$ cat config.mk
export PLATFORM = ihp-sg13g2
export DESIGN_NAME = wb_drain
export DESIGN_NICKNAME = d
export VERILOG_FILES = /design/src/rtl/wb_drain.sv
export SDC_FILE = /design/constraint.sdc
export NUM_CORES = 1
export LEC_CHECK = 0
export ABC_AREA = 1
export BUFFER_PORTS_ARGS = -buffer_cell sg13g2_buf_4
export CAP_MARGIN = 30
export CORE_MARGIN = 22
export CORE_UTILIZATION = 45
export CTS_CLUSTER_DIAMETER = 50
export DETAILED_ROUTE_END_ITERATION = 10
export MAX_ROUTING_LAYER = Metal4
export PLACE_DENSITY = 0.71
export RECOVER_POWER = 100
export SLEW_MARGIN = 20
export SYNTH_ARGS = -nofsm -noshare
export SYNTH_HDL_FRONTEND = slang
export SYNTH_SLANG_ARGS = --single-unit
$ cat constraint.sdc
create_clock -name clk -period 0.9 [get_ports clk]
set_input_delay 0.09 -clock clk [delete_from_list [all_inputs] [get_ports clk]]
set_output_delay 0.09 -clock clk [all_outputs]
set_load 0.05 [all_outputs]
$ cat src/rtl/wb_drain.sv
// Writeback drain queue: buffers memory-stage results and issues one regfile write per cycle.
// Optional forwarding compare logic is built only when WB_FWD_EN is defined.
module wb_drain #(
  parameter int DEPTH = 4,
  localparam int CW = $clog2(DEPTH + 1),
  localparam int PW = $clog2(DEPTH)
) (
  input  logic          clk,
  input  logic          rst,
  input  logic          in_valid,
  output logic          in_ready,
  input  logic          in_we,
  input  logic [2:0]    in_rd,
  input  logic [7:0]    in_data,
  input  logic          hold,
  output logic          RegWrite,
  output logic [2:0]    RDo,
  output logic [7:0]    Mem_to_Reg,
  input  logic [2:0]    qa,
  input  logic [2:0]    qb,
  output logic          fwd_a_hit,
  output logic          fwd_b_hit,
  output logic [7:0]    fwd_a,
  output logic [7:0]    fwd_b,
  output logic [CW-1:0] count
);

  logic [2:0]    mem_rd   [DEPTH];
  logic [7:0]    mem_data [DEPTH];
  logic [PW-1:0] wr_ptr;
  logic [PW-1:0] rd_ptr;
  logic          push;
  logic          enq;
  logic          pop;

  // Handshake: a transfer happens at any edge where in_valid && in_ready; in_ready
  // depends only on rst/count, so a full queue refuses even if it pops that edge.
  assign in_ready = !rst && (count < CW'(DEPTH));
  assign push     = in_valid && in_ready;
  assign enq      = push && in_we && (in_rd != 3'd0);
  assign pop      = !hold && (count != '0);

  always_ff @(posedge clk) begin
    if (rst) begin
      wr_ptr     <= '0;
      rd_ptr     <= '0;
      count      <= '0;
      RegWrite   <= 1'b0;
      RDo        <= 3'd0;
      Mem_to_Reg <= 8'd0;
    end else begin
      if (enq) wr_ptr <= wr_ptr + 1'b1;
      if (pop) begin
        rd_ptr     <= rd_ptr + 1'b1;
        RDo        <= mem_rd[rd_ptr];
        Mem_to_Reg <= mem_data[rd_ptr];
      end
      RegWrite <= pop;
      case ({enq, pop})
        2'b10:   count <= count + 1'b1;
        2'b01:   count <= count - 1'b1;
        default: count <= count;
      endcase
    end
  end

  always_ff @(posedge clk) begin
    if (enq) begin
      mem_rd[wr_ptr]   <= in_rd;
      mem_data[wr_ptr] <= in_data;
    end
  end

`ifdef WB_FWD_EN
  // Scan oldest to youngest so younger matches overwrite; output register is lowest priority.
  function automatic logic [8:0] lookup(input logic [2:0] q);
    logic [8:0]    r;
    logic [PW-1:0] idx;
    r = '0;
    if (q != 3'd0) begin
      if (RegWrite && (RDo == q)) r = {1'b1, Mem_to_Reg};
      for (int i = DEPTH - 1; i >= 0; i--) begin
        idx = wr_ptr - PW'(i + 1);
        if ((CW'(i) < count) && (mem_rd[idx] == q)) r = {1'b1, mem_data[idx]};
      end
    end
    return r;
  endfunction

  always_comb begin
    {fwd_a_hit, fwd_a} = lookup(qa);
    {fwd_b_hit, fwd_b} = lookup(qb);
  end
`else
  logic unused_q;
  assign unused_q  = ^{qa, qb};
  assign fwd_a_hit = 1'b0;
  assign fwd_b_hit = 1'b0;
  assign fwd_a     = 8'd0;
  assign fwd_b     = 8'd0;
`endif

endmodule

* After elaboration in Yosys (flattened, before gate mapping)
Memory sizes are Yosys's and may differ from the RTL's. A register that Yosys moved wholly into a read port is not among the register bits.
Index checks and enable logic that the tools add are counted.
** Word-level totals
- Register bits after elaboration :: 8
- Bits in writable memories :: 44
- Input port bits :: 22
- Memories kept :: 2
** Cells by class
- Magnitude comparators :: 1
- Multiplexer cells :: 3
- Reduce and logical (&&, ||, !) cells :: 10
- Equal/unequal tests :: 2
- Add/sub/neg operators :: 4
** Memories
- mem_data :: words 4, width 8, read ports 1, clocked after memory_dff 1, write ports 1, RTL line 29 : logic [7:0] mem_data [DEPTH];
- mem_rd :: words 4, width 3, read ports 1, clocked after memory_dff 1, write ports 1, RTL line 28 : logic [2:0] mem_rd [DEPTH];
** Operators with widths (count)
- case mux 3 bit (2 select lines) :: 1
- nonzero test 3 bit :: 2
- logical AND 1 bit :: 5
- adder 2 x 1 -> 2 bit (second input constant) :: 2
- adder 3 x 1 -> 3 bit (second input constant) :: 1
- less-than comparator 3 bit (second input constant) :: 1
- subtractor 3 x 1 -> 3 bit (second input constant) :: 1
- == test 2 x 1 -> 1 bit (second input constant) :: 1
- == test 2 bit (second input constant) :: 1
- logical NOT 1 bit :: 2
- two-way mux 1 bit :: 2
- nonzero test 2 bit :: 1

* Logic depth before layout (Yosys ltp)
Gate-level depths: netlist of run 1.
- Word-level depth :: 7
- Mapped depth :: 9

* Least setup slack after synthesis of run 1
OpenSTA, ideal clock, no wires.
- Kind :: reg-to-reg
- Start point :: register count[2]
- End point :: register count[0]
- Stages on the path, launching flop included :: 8
- Clock period less this slack :: 1.302 ns
- Data arrival time :: 1.179 ns
- Buffers on the path :: 0
- Path slack :: -0.402 ns
- Data required time :: 0.777 ns
- Cells stage by stage :: dfrbpq_1 nor2_1 nand2_1 nor2_1 nand2_1 nand2_1 nand2b_1 a21oi_1
** Between the ends
- Cells in the longest elaborated chain, start to end :: 7
- Elaborated cells on any way between the ends :: 11
- Those cells by class :: 1 x order compare; 2 x eq/ne; 1 x mux; 7 x reduce/logical
** RTL lines
- start: declaration :: RTL line 25 : output logic [CW-1:0] count
- start signal: assignment :: RTL line 60 : 2'b10: count <= count + 1'b1;
- start signal: assignment :: RTL line 61 : 2'b01: count <= count - 1'b1;
- start signal: assignment :: RTL line 62 : default: count <= count;
- less-than comparator 3 bit * :: RTL line 38 : assign in_ready = !rst && (count < CW'(DEPTH));
- logical AND 1 bit * :: RTL line 38
- named net in_ready :: RTL line 11 : output logic in_ready,
- logical AND 1 bit * :: RTL line 39 : assign push = in_valid && in_ready;
- logical AND 1 bit * (2 in series) :: RTL line 40 : assign enq = push && in_we && (in_rd != 3'd0);
- == test 2 x 1 -> 1 bit or == test 2 bit (tied branches) :: RTL line 59 : case ({enq, pop})
- case mux 3 bit (2 select lines) or nonzero test 2 bit (tied branches)
The timed path passes the listed nets; every way through them passes the cells marked *.
A chain may end at the register's enable or synchronous reset.

* Worst setup path in the final report of run 1
- Start point :: register count[2]
- End point :: memory mem_rd[3][1]
** Between the ends
- Cells in the longest elaborated chain, start to end :: 7
** RTL lines
- less-than comparator 3 bit :: RTL line 38
- logical AND 1 bit :: RTL line 38
- logical AND 1 bit :: RTL line 39
- logical AND 1 bit (2 in series) :: RTL line 40
- two-way mux 1 bit :: RTL line 68 : if (enq) begin
- two-way mux 1 bit (implied by the code) :: RTL line 69 : mem_rd[wr_ptr] <= in_rd;
- end: declaration :: RTL line 28
Every way passes these cells.

==> out/metrics.csv, run 1 <==
stage;metric;value;unit
outcome;status;complete, but fails checks;
outcome;violations;max-fanout violations, negative setup slack;
timing;rsz0062_at_grt;yes;
die;io_pins;56;
logic_synthesis;ys_types;23;
clock_network;cts_tree;built;
routing;final_antenna_net_count;0;
timing;final.setup_skew;0.00247;ns
global_route;grt_pass1_wl;16.5;mm
die;well_tap_count;0;
placement;hpwl;7.75;mm
timing;worstMarginPinSlew;0.221;ns
die;die_w;154;µm
die;placementRows;28;
timing;timing.fmax;1.01;GHz
logic_synthesis;synthCells;333;
routing;drt-metal2-wl;5.79;mm
worst_setup_path;setup.worst_path.end_class;flop;
routing;vias;2498;
min_path;hp-class;in2reg;
logic_synthesis;synth_area_leaders;dfrbpq_1 (57%), o21ai_1 (9.3%), nand2_1 (7.6%), a21oi_1 (4.3%), mux2_1 (3.7%);
worst_setup_path;path_class;reg2reg;
logic_synthesis;synth_comb_area_leader;compound AO/OA/AOI/OAI gates;
global_route;grt_overflow_total;0;
routing;viasPerCell;4.94;
worst_setup_path;cp.arrival;1.18;ns
logic_synthesis;synth.most_common_cell;dfrbpq_1;
finish;register_area;3090;µm²
worst_setup_path;cp_max_fo;8;
logic_synthesis;yosysWarnings;1;
worst_setup_path;crit_path_start_kind;flop;
logic_synthesis;synth_compound_area_share;16.1;%
clock_network;clock_path_buffers;2;
global_route;grt_util_all_layers;8.78;%
die;die_h;154;µm
timing;fin_ws;-0.0900;ns
logic_synthesis;ys_seq_area_share;56.8;%
timing;drv_fanout;1;
placement;port_buffers;31;
logic_synthesis;yosys-top-cells-count;dfrbpq_1 (63), nand2_1 (57), o21ai_1 (56);
logic_synthesis;synth_ff_type;dfrbpq_1;
placement;postPlaceCellArea;6710;µm²
finish;fin_area;7700;µm²
logic_synthesis;netlist_area;5440;µm²
finish;fillers;565;
pwr;power_density;1240;nW/µm²
global_route;grt_pass1_vias;2660;
global_route;antenna_found_initial;0;
logic_synthesis;avgSynthCellArea;16.3;µm²
routing;metal4_length;108;µm
finish;layout.nets;515;
finish;fin_cells;506;
routing;drt_iter0_markers;119;
placement;post-place-ws;-0.0965;ns
logic_synthesis;synthSimpleGateAreaFrac;14.7;%
global_route;grt_start_max_net_pins;17;
worst_setup_path;cp.required;1.09;ns
routing;wl_per_cell;20.6;µm
placement;placed_cells;457;
logic_synthesis;synth-seq-cells;63;
logic_synthesis;synth_xor_xnor_area_share;0;%
logic_synthesis;synthMuxAreaShare;3.67;%
pwr;leakagePower;298;nW
placement;gp_congestion;0.623;
finish;multiInputGateArea;1930;µm²
routing;drt-pass1-iter-count;4;
logic_synthesis;synth_top_area_share;56.8;%
clock_network;ctsHtreeMaxLevel;4;
die;fp.dieArea;23700;µm²
job;cap_violations;0;
clock_network;cts_made_buffers;17;
routing;metal3_wirelength;4.52;mm
finish;drive_gt1_share;21.9;%
timing;whs;0.00711;ns
timing;post-route-min-period;0.990;ns
die;core-area;11600;µm²
finish;syn2layout_area_growth;41.7;%
worst_setup_path;r2r_setup_slack;-0.09;ns
finish;antenna_cells;0;
clock_network;clockRootBuffer;buf_4;
clock_network;clk_pin_slew;0.03;ns
clock_network;worstSkewPairLatency;0.33;ns
logic_synthesis;yosysTopAreaCell;dfrbpq_1;
clock_network;cts_sinks;63;
finish;fin_util;66.5;%
routing;drc;0;
routing;routed_wl;10.4;mm
timing;slew_viol_final;0;
timing;setup_viol;48;
timing;hold_viol_final;0;
timing;relSlewSlack;91.2;%
pwr;peakVddDrop;15.7;mV
die;initial_core_util;46.9;%
timing;post-route-period-util;110;%
==> final cells by class <==
type	instances	area share, %
clock buffers	31	6.41
clock inverters	1	0.0707
inverters	29	2.17
multi-input cells	204	25.0
flip-flops and latches	63	40.2
tie cells	81	7.63
repair buffers	97	18.5
==> worst max-delay path, stage by stage (launching register included) <==
cell	delay [ns]
dfrbpq_2	0.18
inv_2	0.03
nand2_2	0.05
nor2_2	0.05
nand2_2	0.07
nor2b_2	0.10
nand2_2	0.13
buf_4	0.13
o21ai_1	0.11
==> routing by layer <==
| layer | part of all wire [%] | vias up | global-route usage (%) |
|---|---|---|---|
| Metal1 | - | 1385 | - |
| Metal2 | 56 | 1091 | 15.9 |
| Metal3 | 43 | 22 | 10.1 |
| Metal4 | 1.0 | 0 | 0 |
| Metal5 | 0 | - | - |
==> path summary, 6_finish.rpt <==
path | endpoint | start | cells past startpoint
max | mem_rd[3][1] | count[2] | 8
min | mem_data[3][6] | in_data[6] | 3
max reg2reg | mem_rd[3][1] | count[2] | 8
min reg2reg | mem_rd[1][1] | mem_rd[1][1] | 2
==> through the flow <==
step                      power (mW)  TNS, ns
after detailed placement        7.13    -2.54
after floorplan                 6.24    -2.32
after global routing            10.0    -6.06
after global placement          7.07    -1.35
final                           9.56    -1.95
after CTS                       9.59    -1.95
==> placed cells by master, fill, tap and decap left out, types with 7 or more instances in the layout <==
| master | n |
|---|---|
| tiehi | 63 |
| dfrbpq_1 | 59 |
| o21ai_1 | 56 |
| nand2_1 | 45 |
| buf_1 | 44 |
| buf_8 | 32 |
| inv_1 | 27 |
| a21oi_1 | 26 |
| buf_4 | 21 |
| buf_2 | 19 |
| nand2_2 | 18 |
| tielo | 18 |
| nand2b_1 | 14 |
| mux2_1 | 11 |
| a22oi_1 | 11 |
| nor2_1 | 7 |
==> kinds of logic after synthesis <==
logic type      after synthesis
compound gates               94
simple gates                 99
buf+inv                      64
flops                        63
other cells                   2
mux                          11
==> state kept, by name, indices dropped and copies added, names as in the netlist <==
register    flops
mem_data       32
mem_rd         12
Mem_to_Reg      8
RDo             3
count           3
rd_ptr          2
wr_ptr          2
RegWrite        1
==> repair_timing <==
action                                  CTS  global route
hold buffers                              6             0
endpoints found under the setup margin   52            66
endpoints found under the hold margin    21             0
resized for setup                        29            14
setup buffers                             8             4
pin swaps                                 1             2
==> where the power goes <==
group	switching [mW]	total, mW	internal (mW)
clock	0.829	2.34	1.52
combinational	1.37	2.41	1.04
sequential	0.205	4.81	4.60
total	2.40	9.56	7.16
Power figures use the tool's default switching activity.
==> run 2: changes to the inputs <==
==> constraint.sdc (replaced) <==
create_clock -name clk -period 0.9 [get_ports clk]
set_input_delay 0.09 -clock clk [delete_from_list [all_inputs] [get_ports clk]]
set_output_delay 0.09 -clock clk [all_outputs]
set_load 0.005 [all_outputs]
==> out/metrics.csv, run 2 (same netlist as run 1, synthesis figures left out) <==
stage;metric;value;unit;change
outcome;status;complete, but fails checks;;unchanged
outcome;violations;max-fanout violations, negative setup slack;;unchanged
global_route;grt_pass1_wl;15.9;mm;was 16.5 mm
routing;final_antenna_net_count;0;;unchanged
timing;fin_ws;-0.0715;ns;was -0.0900 ns
routing;drc;0;;unchanged
worst_setup_path;setup.worst_path.end_class;flop;;unchanged
routing;drt-pass1-iter-count;4;;unchanged
worst_setup_path;cp_max_fo;8;;unchanged
finish;layout.nets;510;;was 515
worst_setup_path;r2r_setup_slack;-0.07;ns;was -0.09 ns
timing;post-route-period-util;108;%;was 110%
clock_network;clk_pin_slew;0.03;ns;about the same
finish;fillers;590;;was 565
clock_network;clockRootBuffer;buf_4;;unchanged
placement;post-place-ws;-0.0768;ns;was -0.0965 ns
pwr;peakVddDrop;13.3;mV;was 15.7 mV
pwr;power.total;8.76;mW;was 9.56 mW
timing;relSlewSlack;92.3;%;was 91.2%
timing;setup_viol;49;;was 48
finish;final_common_cell;tiehi;;unchanged
finish;largest_reg_flops;32;;unchanged
global_route;grt_overflow_total;0;;unchanged
routing;routed_wl;10.1;mm;was 10.4 mm
clock_network;ctsHtreeMaxLevel;4;;unchanged
routing;viasPerCell;5.11;;was 4.94
die;placementRows;28;;unchanged
worst_setup_path;crit_start;count[2];;unchanged
worst_setup_path;worstReg2RegStart;count[2];;unchanged
finish;multiInputGateArea;1910;µm²;was 1930 µm²
die;well_tap_count;0;;unchanged
clock_network;cts_tree;built;;unchanged
timing;worstMarginPinSlew;0.194;ns;was 0.221 ns
placement;gp_congestion;0.634;;was 0.623
routing;vias;2488;;was 2498
clock_network;cts_made_buffers;17;;unchanged
clock_network;clock_path_buffers;2;;unchanged
placement;placed_cells;450;;was 457
finish;fin_cells;487;;was 506
die;core-area;11600;µm²;unchanged
pwr;power_density;1190;nW/µm²;was 1240 nW/µm²
placement;port_buffers;31;;unchanged
worst_setup_path;rr_worst_depth;8;;unchanged
finish;final_cell_mix;tiehi (63), dfrbpq_1 (61), o21ai_1 (56), nand2_1 (51), inv_1 (28);;was tiehi (63), dfrbpq_1 (59), o21ai_1 (56), nand2_1 (45), buf_1 (44)
timing;slew_viol_final;0;;unchanged
timing;whs;0.0399;ns;was 0.00711 ns
timing;drv_fanout;1;;unchanged
finish;top_register;mem_data;;unchanged
worst_setup_path;cp.required;1.10;ns;was 1.09 ns
timing;final.setup_skew;0.00321;ns;was 0.00247 ns
timing;post-route-min-period;0.972;ns;was 0.990 ns
routing;drt_iter0_markers;122;;was 119
timing;timing.fmax;1.03;GHz;was 1.01 GHz
worst_setup_path;worstPathCellList;inv_4 > nand2_2 > nor2_2 > nand2_2 > nor2_2 > nand2_2 > buf_4 > o21ai_1;;was inv_2 > nand2_2 > nor2_2 > nand2_2 > nor2b_2 > nand2_2 > buf_4 > o21ai_1
timing;fin_tns_setup;-2.03;ns;was -1.95 ns
worst_setup_path;reg2reg_to;mem_data[0][2];;was mem_rd[3][1]
clock_network;worstSkewPairLatency;0.33;ns;about the same
worst_setup_path;crit_top_cell;nand2_2;;unchanged
timing;hold_viol_final;0;;unchanged
die;die_w;154;µm;unchanged
finish;syn2layout_area_growth;35.6;%;was 41.7%
global_route;grt_util_all_layers;8.49;%;was 8.78%
finish;register_area;3090;µm²;about the same
worst_setup_path;crit_path_start_kind;flop;;unchanged
worst_setup_path;path_class;reg2reg;;unchanged
die;die_h;154;µm;unchanged
die;initial_core_util;46.9;%;unchanged
global_route;grt_pass1_vias;2572;;was 2660
global_route;grt_start_max_net_pins;17;;unchanged
job;cap_violations;0;;unchanged
clock_network;cts_sinks;63;;unchanged
worst_setup_path;cp.arrival;1.17;ns;was 1.18 ns
worst_setup_path;max_stage_delay;0.19;ns;was 0.18 ns
min_path;hp-class;in2reg;;unchanged
timing;rsz0062_at_grt;yes;;unchanged
routing;wl_per_cell;20.8;µm;was 20.6 µm
finish;reg.largest.list;mem_data: 32 flops, mem_rd: 12 flops, Mem_to_Reg: 8 flops;;unchanged
finish;drive_gt1_share;18.5;%;was 21.9%
global_route;antenna_found_initial;0;;unchanged
finish;antenna_cells;0;;unchanged
die;fp.dieArea;23700;µm²;unchanged
worst_setup_path;endpoint;mem_data[0][2];;was mem_rd[3][1]
worst_setup_path;critPathSlowestCell;dfrbpq_2;;unchanged
die;io_pins;56;;unchanged
pwr;leakagePower;311;nW;was 298 nW
placement;hpwl;7.50;mm;was 7.75 mm
==> run 2: per-layer routing <==
| metal | wire length [µm] | track usage (%) | vias to the layer above | share of wire [%] |
|---|---|---|---|---|
| Metal5 | 0 | - | - | 0 |
| Metal3 | 4430 | 9.66 | 65 | 44 |
| Metal1 | - | - | 1359 | - |
| Metal4 | 352 | 0 | 0 | 3.5 |
| Metal2 | 5330 | 15.4 | 1064 | 53 |
==> run 2: cell type report <==
| type | count | share of cell area [%] |
|---|---|---|
| multi-input combinational | 204 | 25.9 |
| tie | 81 | 7.97 |
| timing repair buffer | 92 | 16.5 |
| clock inverter | 1 | 0.0738 |
| clock buffer | 17 | 5.32 |
| inverter | 29 | 2.29 |
| sequential | 63 | 41.9 |
==> run 2: worst min-delay path by stage <==
stage,start,slack [ns],depth (start not counted),end
5_1_grt,in_rd[0],0.03,3,mem_rd[2][0]
3_5_place_dp,mem_data[3][4],0.28,2,mem_data[3][4]
3_3_place_gp,rd_ptr[1],0.27,2,rd_ptr[1]
2_1_floorplan,rst,0.14,1,count[0]
6_report,in_rd[0],0.04,3,mem_rd[1][0]
4_1_cts,in_data[0],0.0005,3,mem_data[0][0]
==> run 2: metrics by stage <==
stage                     util [%]  instance area, µm²
after global routing          63.6                7370
after detailed placement      56.8                6570
final                         63.6                7370
after CTS                     62.2                7200
after floorplan                  -                6010
after global placement        56.8                6570
==> run 2: worst max-delay path, delay by kind of cell, from the launching register on <==
family | cells | cell delay, ns
AND/OR/NAND/NOR | 5 | 0.39
buffers and inverters | 2 | 0.16
AO/OA/AOI/OAI | 1 | 0.09
flip-flops | 1 | 0.19
==> run 2: timing repair <==
action | CTS | global route
gates resized for setup | 16 | 22
setup buffers | 3 | 7
cloned | 0 | 0
setup endpoints to repair | 57 | 63
endpoints found under the hold margin | 20 | 5
hold buffers | 8 | 2
pin swaps | 4 | 14
==> run 2: power by group <==
group	switching, mW	internal, mW	total (mW)
combinational	0.898	0.984	1.88
clock	0.748	1.34	2.09
sequential	0.194	4.60	4.79
==> run 3: changes to the inputs <==
--- a/config.mk
+++ b/config.mk
@@ -9,11 +9,11 @@
 export BUFFER_PORTS_ARGS = -buffer_cell sg13g2_buf_4
 export CAP_MARGIN = 30
 export CORE_MARGIN = 22
-export CORE_UTILIZATION = 45
+export CORE_UTILIZATION = 35
 export CTS_CLUSTER_DIAMETER = 50
 export DETAILED_ROUTE_END_ITERATION = 10
 export MAX_ROUTING_LAYER = Metal4
-export PLACE_DENSITY = 0.71
+export PLACE_DENSITY = 0.58
 export RECOVER_POWER = 100
 export SLEW_MARGIN = 20
 export SYNTH_ARGS = -nofsm -noshare
==> out/metrics.csv, run 3 (same netlist as run 1, synthesis figures left out) <==
stage;metric;value;unit;change
pwr;leakagePower;519;nW;was 311 nW
global_route;grt_util_all_layers;7.04;%;was 8.49%
finish;fin_util;48.8;%;was 63.6%
timing;slew_viol_final;0;;unchanged
worst_setup_path;cp.arrival;1.17;ns;about the same
timing;post-route-period-util;108;%;about the same
routing;viasPerCell;4.95;;was 5.11
pwr;intPower;6.95;mW;was 6.92 mW
finish;fin_area;7340;µm²;was 7370 µm²
finish;syn2layout_area_growth;35.0;%;was 35.6%
timing;fin_ws;-0.0686;ns;was -0.0715 ns
global_route;grt_pass1_wl;16.1;mm;was 15.9 mm
clock_network;clk_pin_slew;0.03;ns;about the same
die;die_w;169;µm;was 154 µm
worst_setup_path;crit_path_start_kind;flop;;unchanged
pwr;p_clk_share;24.0;%;was 23.8%
pwr;p_switching;1.86;mW;was 1.84 mW
timing;drv_fanout;1;;unchanged
die;io_pins;56;;unchanged
timing;hold_viol_final;0;;unchanged
finish;antenna_cells;0;;unchanged
placement;port_buffers;31;;unchanged
worst_setup_path;path_class;reg2reg;;unchanged
die;fp.dieArea;28400;µm²;was 23700 µm²
min_path;hp-class;in2reg;;unchanged
pwr;power_density;1200;nW/µm²;was 1190 nW/µm²
worst_setup_path;cp_max_fo;8;;unchanged
global_route;grt_overflow_total;0;;unchanged
die;placementRows;32;;was 28
finish;largest_reg_flops;32;;unchanged
outcome;violations;max-fanout violations, negative setup slack;;unchanged
routing;drc;0;;unchanged
finish;final_common_cell;tiehi;;unchanged
placement;gp_congestion;0.622;;was 0.634
global_route;grt_start_max_net_pins;17;;unchanged
pwr;power.share.combinational;21.8;%;was 21.5%
timing;worstMarginPinSlew;0.190;ns;was 0.194 ns
die;well_tap_count;0;;unchanged
clock_network;worstSkewPairLatency;0.33;ns;about the same
global_route;antenna_found_initial;0;;unchanged
timing;final.setup_skew;0.0108;ns;was 0.00321 ns
routing;drt_iter0_markers;127;;was 122
timing;post-route-min-period;0.969;ns;was 0.972 ns
die;die_h;169;µm;was 154 µm
die;core-area;15000;µm²;was 11600 µm²
finish;top_register;mem_data;;unchanged
routing;final_antenna_net_count;0;;unchanged
clock_network;cts_made_buffers;17;;unchanged
routing;drt-pass1-iter-count;4;;unchanged
placement;hpwl;7.47;mm;was 7.50 mm
clock_network;cts_tree;built;;unchanged
timing;rsz0062_at_grt;yes;;unchanged
job;cap_violations;0;;unchanged
routing;wl_per_cell;20.3;µm;was 20.8 µm
global_route;grt_pass1_vias;2601;;was 2572
clock_network;cts_sinks;63;;unchanged
pwr;p_seq_share;54.3;%;was 54.7%
finish;drive_gt1_share;17.7;%;was 18.5%
routing;routed_wl;9.86;mm;was 10.1 mm
timing;relSlewSlack;92.4;%;was 92.3%
die;initial_core_util;36.2;%;was 46.9%
timing;setup_viol;54;;was 49
finish;layout.nets;508;;was 510
finish;final_cell_mix;tiehi (63), dfrbpq_1 (62), o21ai_1 (56), nand2_1 (50), inv_1 (28);;was tiehi (63), dfrbpq_1 (61), o21ai_1 (56), nand2_1 (51), inv_1 (28)
timing;timing.fmax;1.03;GHz;about the same
clock_network;clock_path_buffers;2;;unchanged
worst_setup_path;cp.required;1.10;ns;about the same
outcome;status;complete, but fails checks;;unchanged
clock_network;clockRootBuffer;buf_4;;unchanged
pwr;peakVddDrop;28.7;mV;was 13.3 mV
pwr;netSwitchingFraction;21.1;%;was 21.0%
worst_setup_path;setup.worst_path.end_class;flop;;unchanged
finish;reg.largest.list;mem_data: 32 flops, mem_rd: 12 flops, Mem_to_Reg: 8 flops;;unchanged
clock_network;ctsHtreeMaxLevel;4;;unchanged
routing;vias;2400;;was 2488
placement;postPlaceCellArea;6680;µm²;was 6570 µm²
run 3: cell types whose count changed in the layout (fill, tap and decap cells not counted):
cell | before | now
a21oi_1 | 27 | 26
a21oi_2 | 0 | 1
buf_1 | 22 | 27
buf_16 | 0 | 1
buf_2 | 12 | 9
dfrbpq_1 | 61 | 62
dfrbpq_2 | 2 | 1
dlygate4sd3_1 | 10 | 5
nand2_1 | 51 | 50
nand2_2 | 12 | 13
nor2_1 | 5 | 8
nor2_2 | 8 | 5
run 3: layout make-up:
class	instances	area [µm²]
clock inverters	1	5.44
tie cells	81	588
fillers	903	7700
repair buffers	90	1190
clock buffers	17	392
flip-flops and latches	63	3090
inverters	29	169
multi-input cells	204	1910
run 3: critical path, stage by stage (launching register included):
cell	delay, ns
dfrbpq_2	0.20
inv_4	0.03
buf_1	0.08
buf_8	0.08
a21oi_2	0.13
buf_8	0.13
buf_16	0.07
o21ai_1	0.06
a21oi_1	0.08
run 3: what timing repair did:
action,in CTS,in global routing
hold endpoints to repair,17,0
hold buffers,5,0
setup buffers,3,5
endpoints found under the setup margin,41,62
pin swaps,1,6
gates resized for setup,9,17
run 3: stage by stage:
stage	worst slack (ns)	hold slack, ns	TNS (ns)	total power [mW]	cells
after global routing	-0.154	0.00856	-7.04	9.29	485
after floorplan	0.0129	0.143	0	5.78	412
after global placement	-0.0507	0.274	-1.16	6.63	454
final	-0.0686	0.00567	-1.89	8.80	485
after CTS	-0.0722	0.000183	-2.00	8.84	480
after detailed placement	-0.0678	0.278	-1.60	6.66	454
run 3: worst paths after layout:
| kind | start | end | slack, ns | cells after the start |
|---|---|---|---|---|
| setup reg to reg | count[2] | Mem_to_Reg[0] | -0.07 | 8 |
| hold / removal | in_data[6] | mem_data[3][6] | 0.006 | 3 |
| hold reg to reg | mem_data[2][4] | mem_data[2][4] | 0.28 | 2 |
| setup / recovery | count[2] | Mem_to_Reg[0] | -0.07 | 8 |
run 3: routing by layer:
layer   part of all wire [%]  wire length [µm]  GRT usage (%)  up-vias
Metal5                     0                 0              -        -
Metal4                  0.50                49              0        0
Metal3                    46              4510           8.57       13
Metal2                    54              5300           12.1     1036
Metal1                     -                 -              -     1351
run 3: power groups by stage:
stage	registers [mW]	clock network, mW	logic, mW
3_5_place_dp	4.82	0	1.84
3_3_place_gp	4.82	0	1.82
4_1_cts	4.79	2.16	1.89
6_report	4.78	2.11	1.91
5_1_grt	4.82	2.31	2.16
2_1_floorplan	4.78	0	0.993
